## config.mk

```make
export PLATFORM = ihp-sg13g2
export DESIGN_NAME = rvx_bus_arbiter
export DESIGN_NICKNAME = d
export VERILOG_FILES = /design/src/rtl/rvx_bus_arbiter.sv
export SDC_FILE = /design/constraint.sdc
export NUM_CORES = 1
export LEC_CHECK = 0
export BUFFER_PORTS_ARGS = -buffer_cell sg13g2_buf_2
export CAP_MARGIN = 20
export CELL_PAD_IN_SITES_DETAIL_PLACEMENT = 0
export CELL_PAD_IN_SITES_GLOBAL_PLACEMENT = 1
export CORE_ASPECT_RATIO = 1.25
export CORE_MARGIN = 20
export CORE_UTILIZATION = 40
export DETAILED_ROUTE_END_ITERATION = 12
export PLACE_DENSITY_LB_ADDON = 0.05
export SLEW_MARGIN = 20
export SYNTH_ARGS = -nofsm -noshare
export SYNTH_HDL_FRONTEND = slang
export SYNTH_SLANG_ARGS = --single-unit
```

## constraint.sdc

```tcl
create_clock -name clock -period 4.25 [get_ports clock]
set_input_delay 0.425 -clock clock [delete_from_list [all_inputs] [get_ports clock]]
set_output_delay 0.425 -clock clock [all_outputs]
set_load 0.05 [all_outputs]
```

## src/rtl/rvx_bus_arbiter.sv

```systemverilog
// Two-master (ibus read-only, dbus read/write) arbiter onto one single-port
// target. Latches request pulses per master, grants round-robin, forwards
// completions to the owner and aborts stalled transactions after a timeout.
// Ports: clock/reset; ibus_* (address, rrequest, rdata, rresponse);
//   dbus_* (address, r/wrequest, wdata, wstrobe, rdata, r/wresponse);
//   target_* (address, r/wrequest, wdata, wstrobe, rdata, r/wresponse);
//   timeout_error (one-cycle abort pulse).
module rvx_bus_arbiter #(
   parameter int unsigned TIMEOUT_CYCLES = 1024
) (
   input  logic        clock,
   input  logic        reset,
   input  logic [31:0] ibus_address,
   input  logic        ibus_rrequest,
   output logic [31:0] ibus_rdata,
   output logic        ibus_rresponse,
   input  logic [31:0] dbus_address,
   input  logic        dbus_rrequest,
   input  logic        dbus_wrequest,
   input  logic [31:0] dbus_wdata,
   input  logic [3:0]  dbus_wstrobe,
   output logic [31:0] dbus_rdata,
   output logic        dbus_rresponse,
   output logic        dbus_wresponse,
   output logic [31:0] target_address,
   output logic        target_rrequest,
   output logic        target_wrequest,
   output logic [31:0] target_wdata,
   output logic [3:0]  target_wstrobe,
   input  logic [31:0] target_rdata,
   input  logic        target_rresponse,
   input  logic        target_wresponse,
   output logic        timeout_error
);

   typedef enum logic [1:0] {IDLE, GRANT, BUSY} state_t;

   localparam logic OWN_I = 1'b0;
   localparam logic OWN_D = 1'b1;
   localparam int   CW    = (TIMEOUT_CYCLES > 1) ?
                            $clog2(TIMEOUT_CYCLES + 1) : 1;
   localparam logic [CW-1:0] TMAX = CW'(TIMEOUT_CYCLES);

   state_t        state, state_nx;
   logic          owner, owner_nx;
   logic          last_grant;
   logic          i_vld;
   logic [31:0]   i_addr;
   logic          d_vld, d_write;
   logic [31:0]   d_addr, d_wdata;
   logic [3:0]    d_wstrb;
   logic [31:0]   i_rdata_q, d_rdata_q;
   logic [CW-1:0] tcnt;

   logic        own_write, resp_hit, tmo, done;
   logic        i_clear, d_clear;
   logic [31:0] fwd_data;

   assign own_write = (owner == OWN_D) && d_write;
   assign resp_hit  = own_write ? target_wresponse : target_rresponse;
   // A real response in the timeout cycle wins over the abort.
   assign tmo       = (state == BUSY) && (TIMEOUT_CYCLES != 0) &&
                      (tcnt == TMAX) && !resp_hit;
   assign done      = (state == BUSY) && (resp_hit || tmo);
   assign fwd_data  = resp_hit ? target_rdata : 32'h0;
   assign i_clear   = done && (owner == OWN_I);
   assign d_clear   = done && (owner == OWN_D);

   always_comb begin
      state_nx        = state;
      owner_nx        = owner;
      ibus_rdata      = i_rdata_q;
      dbus_rdata      = d_rdata_q;
      ibus_rresponse  = 1'b0;
      dbus_rresponse  = 1'b0;
      dbus_wresponse  = 1'b0;
      target_rrequest = 1'b0;
      target_wrequest = 1'b0;
      target_address  = 32'h0;
      target_wdata    = 32'h0;
      target_wstrobe  = 4'h0;
      timeout_error   = 1'b0;
      if (state != IDLE) begin
         if (owner == OWN_I) begin
            target_address = i_addr;
         end else begin
            target_address = d_addr;
            if (d_write) begin
               target_wdata   = d_wdata;
               target_wstrobe = d_wstrb;
            end
         end
      end
      unique case (state)
         IDLE: begin
            if (i_vld || d_vld) begin
               state_nx = GRANT;
               if (i_vld && d_vld)
                  owner_nx = ~last_grant;
               else
                  owner_nx = d_vld ? OWN_D : OWN_I;
            end
         end
         GRANT: begin
            target_rrequest = !own_write;
            target_wrequest = own_write;
            state_nx        = BUSY;
         end
         BUSY: begin
            if (done) begin
               state_nx      = IDLE;
               timeout_error = tmo;
               if (owner == OWN_I) begin
                  ibus_rresponse = 1'b1;
                  ibus_rdata     = fwd_data;
               end else if (d_write) begin
                  dbus_wresponse = 1'b1;
               end else begin
                  dbus_rresponse = 1'b1;
                  dbus_rdata     = fwd_data;
               end
            end
         end
         default: state_nx = IDLE;
      endcase
   end

   always_ff @(posedge clock or posedge reset) begin
      if (reset) begin
         state      <= IDLE;
         owner      <= OWN_I;
         last_grant <= OWN_D;
         tcnt       <= '0;
         i_rdata_q  <= 32'h0;
         d_rdata_q  <= 32'h0;
      end else begin
         state <= state_nx;
         owner <= owner_nx;
         if (state == IDLE && state_nx == GRANT)
            last_grant <= owner_nx;
         if (state == GRANT)
            tcnt <= '0;
         else if (state == BUSY && !done)
            tcnt <= tcnt + 1'b1;
         if (i_clear)
            i_rdata_q <= fwd_data;
         if (d_clear && !d_write)
            d_rdata_q <= fwd_data;
      end
   end

   // Slots: a slot freed on this edge can take a new request on the same edge.
   always_ff @(posedge clock or posedge reset) begin
      if (reset) begin
         i_vld   <= 1'b0;
         i_addr  <= 32'h0;
         d_vld   <= 1'b0;
         d_write <= 1'b0;
         d_addr  <= 32'h0;
         d_wdata <= 32'h0;
         d_wstrb <= 4'h0;
      end else begin
         if (ibus_rrequest && (!i_vld || i_clear)) begin
            i_vld  <= 1'b1;
            i_addr <= ibus_address;
         end else if (i_clear) begin
            i_vld <= 1'b0;
         end
         if ((dbus_rrequest || dbus_wrequest) && (!d_vld || d_clear)) begin
            d_vld   <= 1'b1;
            d_write <= dbus_wrequest;
            d_addr  <= dbus_address;
            d_wdata <= dbus_wdata;
            d_wstrb <= dbus_wstrobe;
         end else if (d_clear) begin
            d_vld <= 1'b0;
         end
      end
   end

endmodule

```

==> run metrics, run 1 <==
Flop pwr share=44.5%; first-pass GRT wire length=51.7 mm; max-fanout violation count=1; total power draw=8120 uW; GRT Residual Overflow=0; Ports=277; Hold WC Path Type=in -> reg; Startpoint Class=register; sw power=2630 uW; switching share of power=32.4%; setup bufs post-CTS=0; drt first pass iters=4; P&R area growth vs syn=28.3%; CTS resizes=0; Max-Cap Viols=0; final wirelength=34.8 mm; synth unique cells=29; setup_tns=0 ns; CP required=3.83 ns; n_diodes=0; CTS buffer count=49; leading cell type in the layout, fill and taps excluded=buf_2; status=complete, but fails checks; Initial Util=41.1%; RSZ-0062 raised after global routing=false; Well Taps=0; Post-route DRC=0; failing checks=fanout limit; Reg clk slew, reported paths=0.03 ns; sequential fraction of the synthesis area=61.5%; Post-Syn Area=14500 sq um; CTS Sinks=182; ANT nets after route=0; Yosys warnings=1; Core ar.=35300 sq um; CTS H-tree depth=5; Final Wtd Congestion=0.628; Vias/cell=5.76; Setup crit end kind=output pin; WL per Instance=32.6 um; final hold viol count=0; CTS tree=done; hpwl dp=28.3 mm; area of the die=53200 sq um; Synth Net Count=842; Clock Latency Late Sink=0.37 ns; fraction of layout cells with a size suffix above 1=30.8%; worst vdd ir=5370 uV; Max Slew Vio Count=0; P_leak=1.16 uW; die width=210 um; Mean Syn Cell Area=20.6 sq um; #FFs+latches synth=182; largest net degree at the start of global routing=17; measured slew at the worst slew-check pin=0.458 ns; CP arrival=2.20 ns; placed cell count=1011; PD cells=437 nW/um^2; Clk Tree Root Cell=buf_8; f_max=382 MHz; Gate power share=35.1%; critical path fanouts, max=8; Clock Power Share=20.4%; Non-Filler Instances=1070; Worst Setup Path Type=reg -> out; Tot GR Track Use=8.67%; DR iter-0 viols=204; initial antenna violation count=0; clk buf depth=3; Slew HR=81.7%; std cell rows=55; Worst Skew=0.00571 ns; Mapped Cells=703; die height=253 um; internal power=5490 uW; vias in the first global route=6937; fin crit period=2.62 ns; Layout Nets=1201; Post-CTS Hold Buffers=0; commonest non-fill, non-tap cells in the layout=buf_2 (277), dfrbpq_1 (182), mux2_1 (104), inv_1 (90), buf_1 (81); crit share post-route=61.7%; Fill cells=2019; Port Buffers=276; routed via count=6168; # setup viols final=0
## sequential cells by signal, indices dropped and copies added (netlist names), 2 cells and up
register	cells
d_wdata	32
d_wstrb	4
tcnt	11
state	2
d_rdata_q	32
i_rdata_q	32
i_addr	32
d_addr	32
## critical path, cell delays in order (launching register included)
cell      delay [ns]
dfrbpq_1        0.25
nor3_2          0.06
and4_1          0.13
buf_1           0.14
o21ai_1         0.33
buf_2           0.22
buf_1           0.15
buf_1           0.20
a22oi_1         0.13
inv_1           0.06
buf_2           0.15
## synth_stat cells (all sizes together)
master  count  share of area, %
dfrbpq    182                61
mux2      104                13
inv        80               3.0
a22oi      65               4.9
buf        50               3.9
and2       43               2.7
nand2      39               2.0
a21oi      35               2.2
nand2b     34               2.1
nor2       18              0.90
o21ai      18               1.1
nor3        8              0.60
a21o        5              0.44
or2         5              0.31
nand4       3              0.23
nor2b       3              0.19
nor4        3              0.30
nand3       2              0.13
xor2        2              0.20
and3        1             0.088
and4        1              0.10
nand3b      1             0.088
or3         1             0.088
## cell type report
cell class / count / area, sq um / share of cell area, %
multi-input cells: 391 / 4590 / 24.7
clock inverters: 10 / 54.4 / 0.293
flip-flops and latches: 182 / 8920 / 47.9
clock buffers: 49 / 1500 / 8.09
repair buffers: 358 / 3100 / 16.7
inverters: 80 / 435 / 2.34
## power by group through the flow
stage | clock network (uW) | registers (uW) | logic (uW)
after floorplan | 0 | 3580 | 2090
after global placement | 0 | 3620 | 2840
after detailed placement | 0 | 3640 | 2860
after CTS | 1680 | 3620 | 2880
after global routing | 1760 | 3680 | 3040
final | 1660 | 3620 | 2850
## worst paths after layout
kind / cells after the start / start / slack, ns / endpoint
worst max-delay path: 10 / tcnt[0] / 1.63 / dbus_rdata[5]
worst min-delay path: 2 / ibus_rrequest / 0.22 / i_vld
worst max register to register: 9 / tcnt[6] / 2.08 / d_addr[19]
worst min register to register: 2 / last_grant / 0.30 / last_grant
max in group asynchronous: 6 / reset / 2.78 / d_addr[22]
min in group asynchronous: 2 / reset / 0.43 / d_write
## stage by stage
stage | hold slack, ns | instance area, sq um | setup slack, ns | util (%)
2_1_floorplan | 0.273 | 14500 | 0.527 | -
3_3_place_gp | 0.288 | 17000 | 2.04 | 48.2
3_5_place_dp | 0.296 | 17000 | 1.96 | 48.2
4_1_cts | 0.208 | 18600 | 1.58 | 52.7
5_1_grt | 0.205 | 18600 | 1.40 | 52.7
6_report | 0.222 | 18600 | 1.63 | 52.7
## layer usage
| layer | global-route usage [%] | routed length, um | part of all wire, % | vias to the layer above |
|---|---|---|---|---|
| Metal2 | 20.3 | 17400 | 50 | 2874 |
| Metal3 | 14.9 | 17000 | 49 | 54 |
| Metal4 | 0 | 399 | 1.1 | 0 |
| Metal5 | 0 | 0 | 0 | - |
| Metal1 | - | - | - | 3240 |
## cell families (layout without fill, tap and decap cells)
kind of cell | Yosys count | in the layout | share of synthesized area [%]
xor gates and xnor gates | 2 | 2 | 0.200
and+or+nand+nor | 162 | 162 | 9.81
DFF | 182 | 182 | 61.5
muxes | 104 | 104 | 13.0
AOI/OAI and AO/OA | 123 | 123 | 8.62
buffers and inverters | 130 | 497 | 6.87
(Power assumes the default switching activity.)
==> run 2: changes to the inputs <==
- CORE_UTILIZATION: 40 -> 37
- clock period: 4.25 -> 2.35 ns (I/O delays scaled with it)
==> run 2 against run 1 <==
Compared with the run above:
- the run still ends with fanout limit unresolved
- clock skew shrank 0.00069 ns
- cell count up 1.3%
- die area increased by 6.7%
- critical path type unchanged
- highest routed layer unchanged
==> run metrics, run 2 (synthesis gave the netlist of run 1 again) <==
status=complete, but fails checks (unchanged); failing checks=fanout limit (unchanged); setup bufs post-CTS=0 (unchanged); Hold WC Path Type=in -> reg (unchanged); fin crit period=2.15 ns; WL per Instance=32.6 um (about the same); vias in the first global route=7177 (was 6937); CTS H-tree depth=5 (unchanged); Post-CTS Hold Buffers=0 (unchanged); reg2reg end=d_wdata[20] (was d_addr[19]); Initial Util=38.1% (was 41.1%); Non-Filler Instances=1084 (was 1070); worst setup path startpoint=owner (was tcnt[0]); CTS resizes=0 (unchanged); worst vdd ir=9690 uV (was 5370 uV); CTS Sinks=182 (unchanged); setup_tns=0 ns (unchanged); hpwl dp=28.7 mm (was 28.3 mm); number of cells on the worst reg-to-reg path=8 (was 9); Core ar.=38100 sq um (was 35300 sq um); area of the die=56700 sq um (was 53200 sq um); Post-route DRC=0 (unchanged); Startpoint Class=register (unchanged); crit path capture=dbus_rdata[14] (was dbus_rdata[5]); Layout Nets=1215 (was 1201); Max Slew Vio Count=0 (unchanged); std cell rows=57 (was 55); CP required=2.12 ns (was 3.83 ns); drt first pass iters=5 (was 4); most frequent CP cell=buf_2 (was buf_1); Tot GR Track Use=8.30% (was 8.67%); largest net degree at the start of global routing=17 (unchanged); f_max=466 MHz; Max-Cap Viols=0 (unchanged); RR Startpoint=owner (was tcnt[6]); commonest non-fill, non-tap cells in the layout=buf_2 (281), dfrbpq_1 (182), mux2_1 (104), buf_1 (91), inv_1 (89) (was buf_2 (277), dfrbpq_1 (182), mux2_1 (104), inv_1 (90), buf_1 (81)); Well Taps=0 (unchanged); DR iter-0 viols=237 (was 204); n_diodes=0 (unchanged); PD cells=789 nW/um^2 (was 437 nW/um^2); # setup viols final=0 (unchanged); die width=217 um (was 210 um); Ports=277 (unchanged); P&R area growth vs syn=29.0% (was 28.3%); crit share post-route=91.4%; Worst Setup Path Type=reg -> out (unchanged); slowest cell on the critical path=dfrbpq_1 (was o21ai_1); Slew HR=77.8% (was 81.7%); critical path fanouts, max=8 (unchanged); measured slew at the worst slew-check pin=0.556 ns (was 0.458 ns); Port Buffers=276 (unchanged); placed cell count=1025 (was 1011); leading cell type in the layout, fill and taps excluded=buf_2 (unchanged); CP peak stage delay=0.24 ns (was 0.33 ns); Critical Path, Cell by Cell=nand2_2, mux2_1, buf_1, o21ai_1, buf_2, buf_2, buf_1, a22oi_1, inv_1, buf_2 (was nor3_2, and4_1, buf_1, o21ai_1, buf_2, buf_1, buf_1, a22oi_1, inv_1, buf_2); fraction of layout cells with a size suffix above 1=30.9% (was 30.8%); final hold viol count=0 (unchanged); routed via count=6238 (was 6168); Vias/cell=5.75 (was 5.76); Final Wtd Congestion=0.622 (was 0.628); clk buf depth=3 (unchanged); CTS buffer count=49 (unchanged); Reg clk slew, reported paths=0.03 ns (about the same); CP arrival=1.91 ns (was 2.20 ns); Setup crit end kind=output pin (unchanged); initial antenna violation count=0 (unchanged); ANT nets after route=0 (unchanged); die height=261 um (was 253 um); final wirelength=35.3 mm (was 34.8 mm); max-fanout violation count=1 (unchanged); RSZ-0062 raised after global routing=false (unchanged); CTS tree=done (unchanged); GRT Residual Overflow=0 (unchanged); Clock Latency Late Sink=0.37 ns (about the same); first-pass GRT wire length=52.5 mm (was 51.7 mm); total power draw=14800 uW (was 8120 uW); Worst Hold Margin=0.0337 ns (was 0.222 ns); Worst Skew=0.00503 ns (was 0.00571 ns); Clk Tree Root Cell=buf_8 (unchanged); FF-to-FF setup slack=0.53 ns (was 2.08 ns); P_leak=1.34 uW (was 1.16 uW)
run 2: critical path: cells and delay by family, from the launching register on:
family	cells	cell delay, ns
buffers and inverters	6	0.81
muxes	1	0.16
AOI/OAI and AO/OA	2	0.23
and+or+nand+nor	1	0.10
DFF	1	0.24
run 2: how the worst min path moves through the flow:
stage,from,depth (start not counted),endpoint,slack (ns)
floorplan,last_grant,2,last_grant,0.27
global placement,last_grant,2,last_grant,0.29
detailed placement,last_grant,2,last_grant,0.30
CTS,ibus_rrequest,2,i_vld,0.006
global route,dbus_address[29],2,d_addr[29],0.01
finish,ibus_rrequest,2,i_vld,0.03
run 2: stage by stage:
| stage | setup slack (ns) | area, sq um | util [%] |
|---|---|---|---|
| 2_1_floorplan | 0.336 | 14500 | - |
| 3_3_place_gp | 0.545 | 17200 | 45.1 |
| 3_5_place_dp | 0.503 | 17200 | 45.1 |
| 4_1_cts | 0.173 | 18700 | 49.2 |
| 5_1_grt | 0.00909 | 18700 | 49.2 |
| 6_report | 0.203 | 18700 | 49.2 |
run 2: power breakdown:
group	internal (uW)	switching, uW
Clock	2030	977
Combinational	1780	3420
Sequential	6130	407
run 2: metal layers:
metal,routed length [um],vias up,track usage (%)
Metal1,-,3262,-
Metal2,17400,2919,19.0
Metal3,17700,57,14.6
Metal4,288,0,0
Metal5,0,-,0
run 2: final cells by class:
class,instances,area (sq um)
Fill cell,2212,19300
Sequential cell,182,8920
Multi-Input combinational cell,391,4590
Timing Repair Buffer,372,3210
Clock buffer,49,1500
Inverter,80,437
Clock inverter,10,54.4
==> run 3: changes to the inputs <==
- ABC_AREA: default -> 1
==> run 3 against run 2 <==
Compared with the run above:
- the run still ends with fanout limit unresolved
- worst hold slack improved by 0.0012 ns
- combinational power increased by 3%
- largest power group unchanged
- clock-buffer cell count unchanged
- highest routed layer unchanged
- critical path depth decreased by 1
- global-route usage increased by 0.37 points
- first-iteration DRC count increased by 18%
- sequential share of layout area decreased by 2.7 points
- flip-flop and latch count unchanged
- fmax increased by 0.21%
==> run metrics, run 3 <==
status=complete, but fails checks (unchanged); failing checks=fanout limit (unchanged); ANT nets after route=0 (unchanged); most frequent CP cell=buf_1 (was buf_2); critical path fanouts, max=8 (unchanged); Reg clk slew, reported paths=0.03 ns (about the same); placed cell count=1306 (was 1025); sw power=5260 uW (was 4810 uW); commonest non-fill, non-tap cells in the layout=nand2_1 (315), buf_2 (283), dfrbpq_1 (182), buf_1 (129), nand3_1 (109) (was buf_2 (281), dfrbpq_1 (182), mux2_1 (104), buf_1 (91), inv_1 (89)); Max-Cap Viols=0 (unchanged); synth unique cells=24 (was 29); Metal4 WL=265 um (was 288 um); #FFs+latches synth=182 (unchanged); first-pass GRT wire length=58.5 mm (was 52.5 mm); Place WS=0.456 ns (was 0.503 ns); CTS Sinks=182 (unchanged); Primary FF master, synth=dfrbpq_1 (unchanged); area leader, netlist=dfrbpq_1 (unchanged); die height=269 um (was 261 um); top cells by area, synth=dfrbpq_1 (58%), nand2_1 (15%), nand3_1 (6.4%) (was dfrbpq_1 (61%), mux2_1 (13%), a22oi_1 (4.9%)); Gate power share=35.9% (was 35.3%); area of the die=59900 sq um (was 56700 sq um); vias in the first global route=8187 (was 7177); Layout Nets=1497 (was 1215); WL per Instance=29.1 um (was 32.6 um); initial antenna violation count=0 (unchanged); area fraction of the dominant cell type after synthesis=57.6% (was 61.5%); Port Buffers=276 (unchanged); CP arrival=1.91 ns (about the same); crit share post-route=91.2% (was 91.4%); Post-CTS Hold Buffers=0 (unchanged); final hold viol count=0 (unchanged); Synth Net Count=1102 (was 842); Post-Syn Area=15500 sq um (was 14500 sq um); Post-route DRC=0 (unchanged); Clock Power Share=20.3% (was 20.4%); CTS buffer count=49 (unchanged); Non-Filler Instances=1366 (was 1084); Vias/cell=5.56 (was 5.75); largest net degree at the start of global routing=17 (unchanged); Worst Skew=0.00526 ns (was 0.00503 ns); PD cells=754 nW/um^2 (was 789 nW/um^2); P_leak=1.41 uW (was 1.34 uW); cell with the most instances after synthesis=nand2_1 (was dfrbpq_1); Flop pwr share=43.8% (was 44.3%); n_diodes=0 (unchanged); Initial Util=38.0% (was 38.1%); max-fanout violation count=1 (unchanged); std cell rows=59 (was 57); Mean Syn Cell Area=16.1 sq um (was 20.6 sq um); final worst setup slack=0.208 ns (was 0.203 ns); hpwl dp=32.3 mm (was 28.7 mm); DR iter-0 viols=279 (was 237); internal power=9670 uW (was 9950 uW); final wirelength=39.7 mm (was 35.3 mm); Slew HR=85.6% (was 77.8%); Worst Hold Margin=0.0348 ns (was 0.0337 ns); Clock Latency Late Sink=0.37 ns (about the same); worst vdd ir=13600 uV (was 9690 uV); Well Taps=0 (unchanged); fin crit period=2.14 ns (was 2.15 ns); Yosys warnings=1 (unchanged); Final Wtd Congestion=0.561 (was 0.622); Critical Path, Cell by Cell=buf_1, buf_1, nand3_1, inv_1, nand2_2, buf_4, buf_1, o21ai_1, buf_2 (was nand2_2, mux2_1, buf_1, o21ai_1, buf_2, buf_2, buf_1, a22oi_1, inv_1, buf_2); drt first pass iters=4 (was 5); CTS H-tree depth=5 (unchanged); sequential fraction of the synthesis area=57.6% (was 61.5%); slowest cell on the critical path=buf_1 (was dfrbpq_1); setup_tns=0 ns (unchanged); Metal3 Wirelength=18.9 mm (was 17.7 mm); fraction of layout cells with a size suffix above 1=25.6% (was 30.9%); CP required=2.12 ns (about the same); leading cell type in the layout, fill and taps excluded=nand2_1 (was buf_2); clk buf depth=3 (unchanged); switching share of power=35.2% (was 32.6%); Post-synth top cells=nand2_1 (316), dfrbpq_1 (182), nand3_1 (109) (was dfrbpq_1 (182), mux2_1 (104), inv_1 (80)); Core ar.=40700 sq um (was 38100 sq um); Hold WC Path Type=in -> reg (unchanged); Fill cells=2489 (was 2212); CP peak stage delay=0.22 ns (was 0.24 ns); Worst Setup Path Type=reg -> out (unchanged); Startpoint Class=register (unchanged); Tot GR Track Use=8.67% (was 8.30%); Max Slew Vio Count=0 (unchanged); number of cells on the worst reg-to-reg path=10 (was 8); Hold Crit Depth=3 (was 2); Setup crit end kind=output pin (unchanged); Ports=277 (unchanged); P&R area growth vs syn=28.1% (was 29.0%); # setup viols final=0 (unchanged); top sig layer=Metal4 (unchanged); RSZ-0062 raised after global routing=false (unchanged); Clk Tree Root Cell=buf_8 (unchanged); GRT Residual Overflow=0 (unchanged); routed via count=7589 (was 6238); die width=223 um (was 217 um); CTS tree=done (unchanged); measured slew at the worst slew-check pin=0.362 ns (was 0.556 ns); Mapped Cells=963 (was 703); wl on Metal2=20.6 mm (was 17.4 mm); f_max=467 MHz (was 466 MHz)
run 3: cell types whose count changed in the layout (fill, tap and decap cells not counted), moves of 5 or more:
| cell | before | now |
|---|---|---|
| mux2_1 | 104 | 0 |
| a21o_1 | 5 | 0 |
| a22oi_1 | 65 | 1 |
| and3_1 | 1 | 36 |
| and2_1 | 43 | 1 |
| nand2_1 | 38 | 315 |
| o21ai_1 | 18 | 103 |
| buf_1 | 91 | 129 |
| nand2_2 | 1 | 7 |
| inv_1 | 89 | 64 |
| nor2_1 | 18 | 23 |
| nand2b_1 | 34 | 3 |
| nand3_1 | 2 | 109 |
run 3: layout make-up:
cell class              count  area, sq um  area share (%)
flip-flops and latches    182         8920            45.0
multi-input cells         651         5460            27.5
clock inverters            10         54.4           0.275
repair buffers            416         3560            18.0
inverters                  58          323            1.63
clock buffers              49         1500            7.59
run 3: repair_timing:
item                       in CTS  in global routing
setup buffers                   0                  1
gates resized for setup         0                  5
setup endpoints to repair       0                 43
run 3: critical path: cells and delay by family, from the launching register on:
kind | cells | cell delay, ns
buf+inv | 6 | 0.89
simple gates | 2 | 0.29
flops | 1 | 0.19
compound gates | 1 | 0.15
run 3: per-layer routing:
layer   track usage [%]  vias up
Metal1                -     4075
Metal2             20.3     3459
Metal3             14.8       55
Metal4                0        0
Metal5                0        -
run 3: kinds of logic after synthesis:
| logic type | share of synthesized area, % |
|---|---|
| and+or+nand+nor | 26.9 |
| DFF | 57.6 |
| AOI/OAI and AO/OA | 8.40 |
| buffers and inverters | 7.12 |
run 3: power by group through the flow:
stage | combinational (uW) | clock [uW] | sequential [uW]
3_3_place_gp | 5410 | 0 | 6580
2_1_floorplan | 3800 | 0 | 6500
3_5_place_dp | 5420 | 0 | 6580
6_report | 5360 | 3030 | 6550
4_1_cts | 5440 | 3070 | 6550
5_1_grt | 5860 | 3210 | 6640
run 3: path summary, 6_finish.rpt:
kind / slack [ns] / start / endpoint
worst max-delay path: 0.21 / owner / dbus_rdata[0]
worst min-delay path: 0.03 / dbus_address[8] / d_addr[8]
worst max register to register: 0.51 / d_write / d_addr[12]
worst min register to register: 0.28 / last_grant / last_grant
max in group asynchronous: 1.51 / reset / d_wdata[26]
min in group asynchronous: 0.29 / reset / d_addr[19]
run 3: metrics by stage:
step           total power, uW  cell area (sq um)  util (%)
2_1_floorplan            10300              15500         -
3_3_place_gp             12000              18200      44.8
3_5_place_dp             12000              18200      44.8
4_1_cts                  15100              19800      48.6
5_1_grt                  15700              19800      48.7
6_report                 14900              19800      48.7
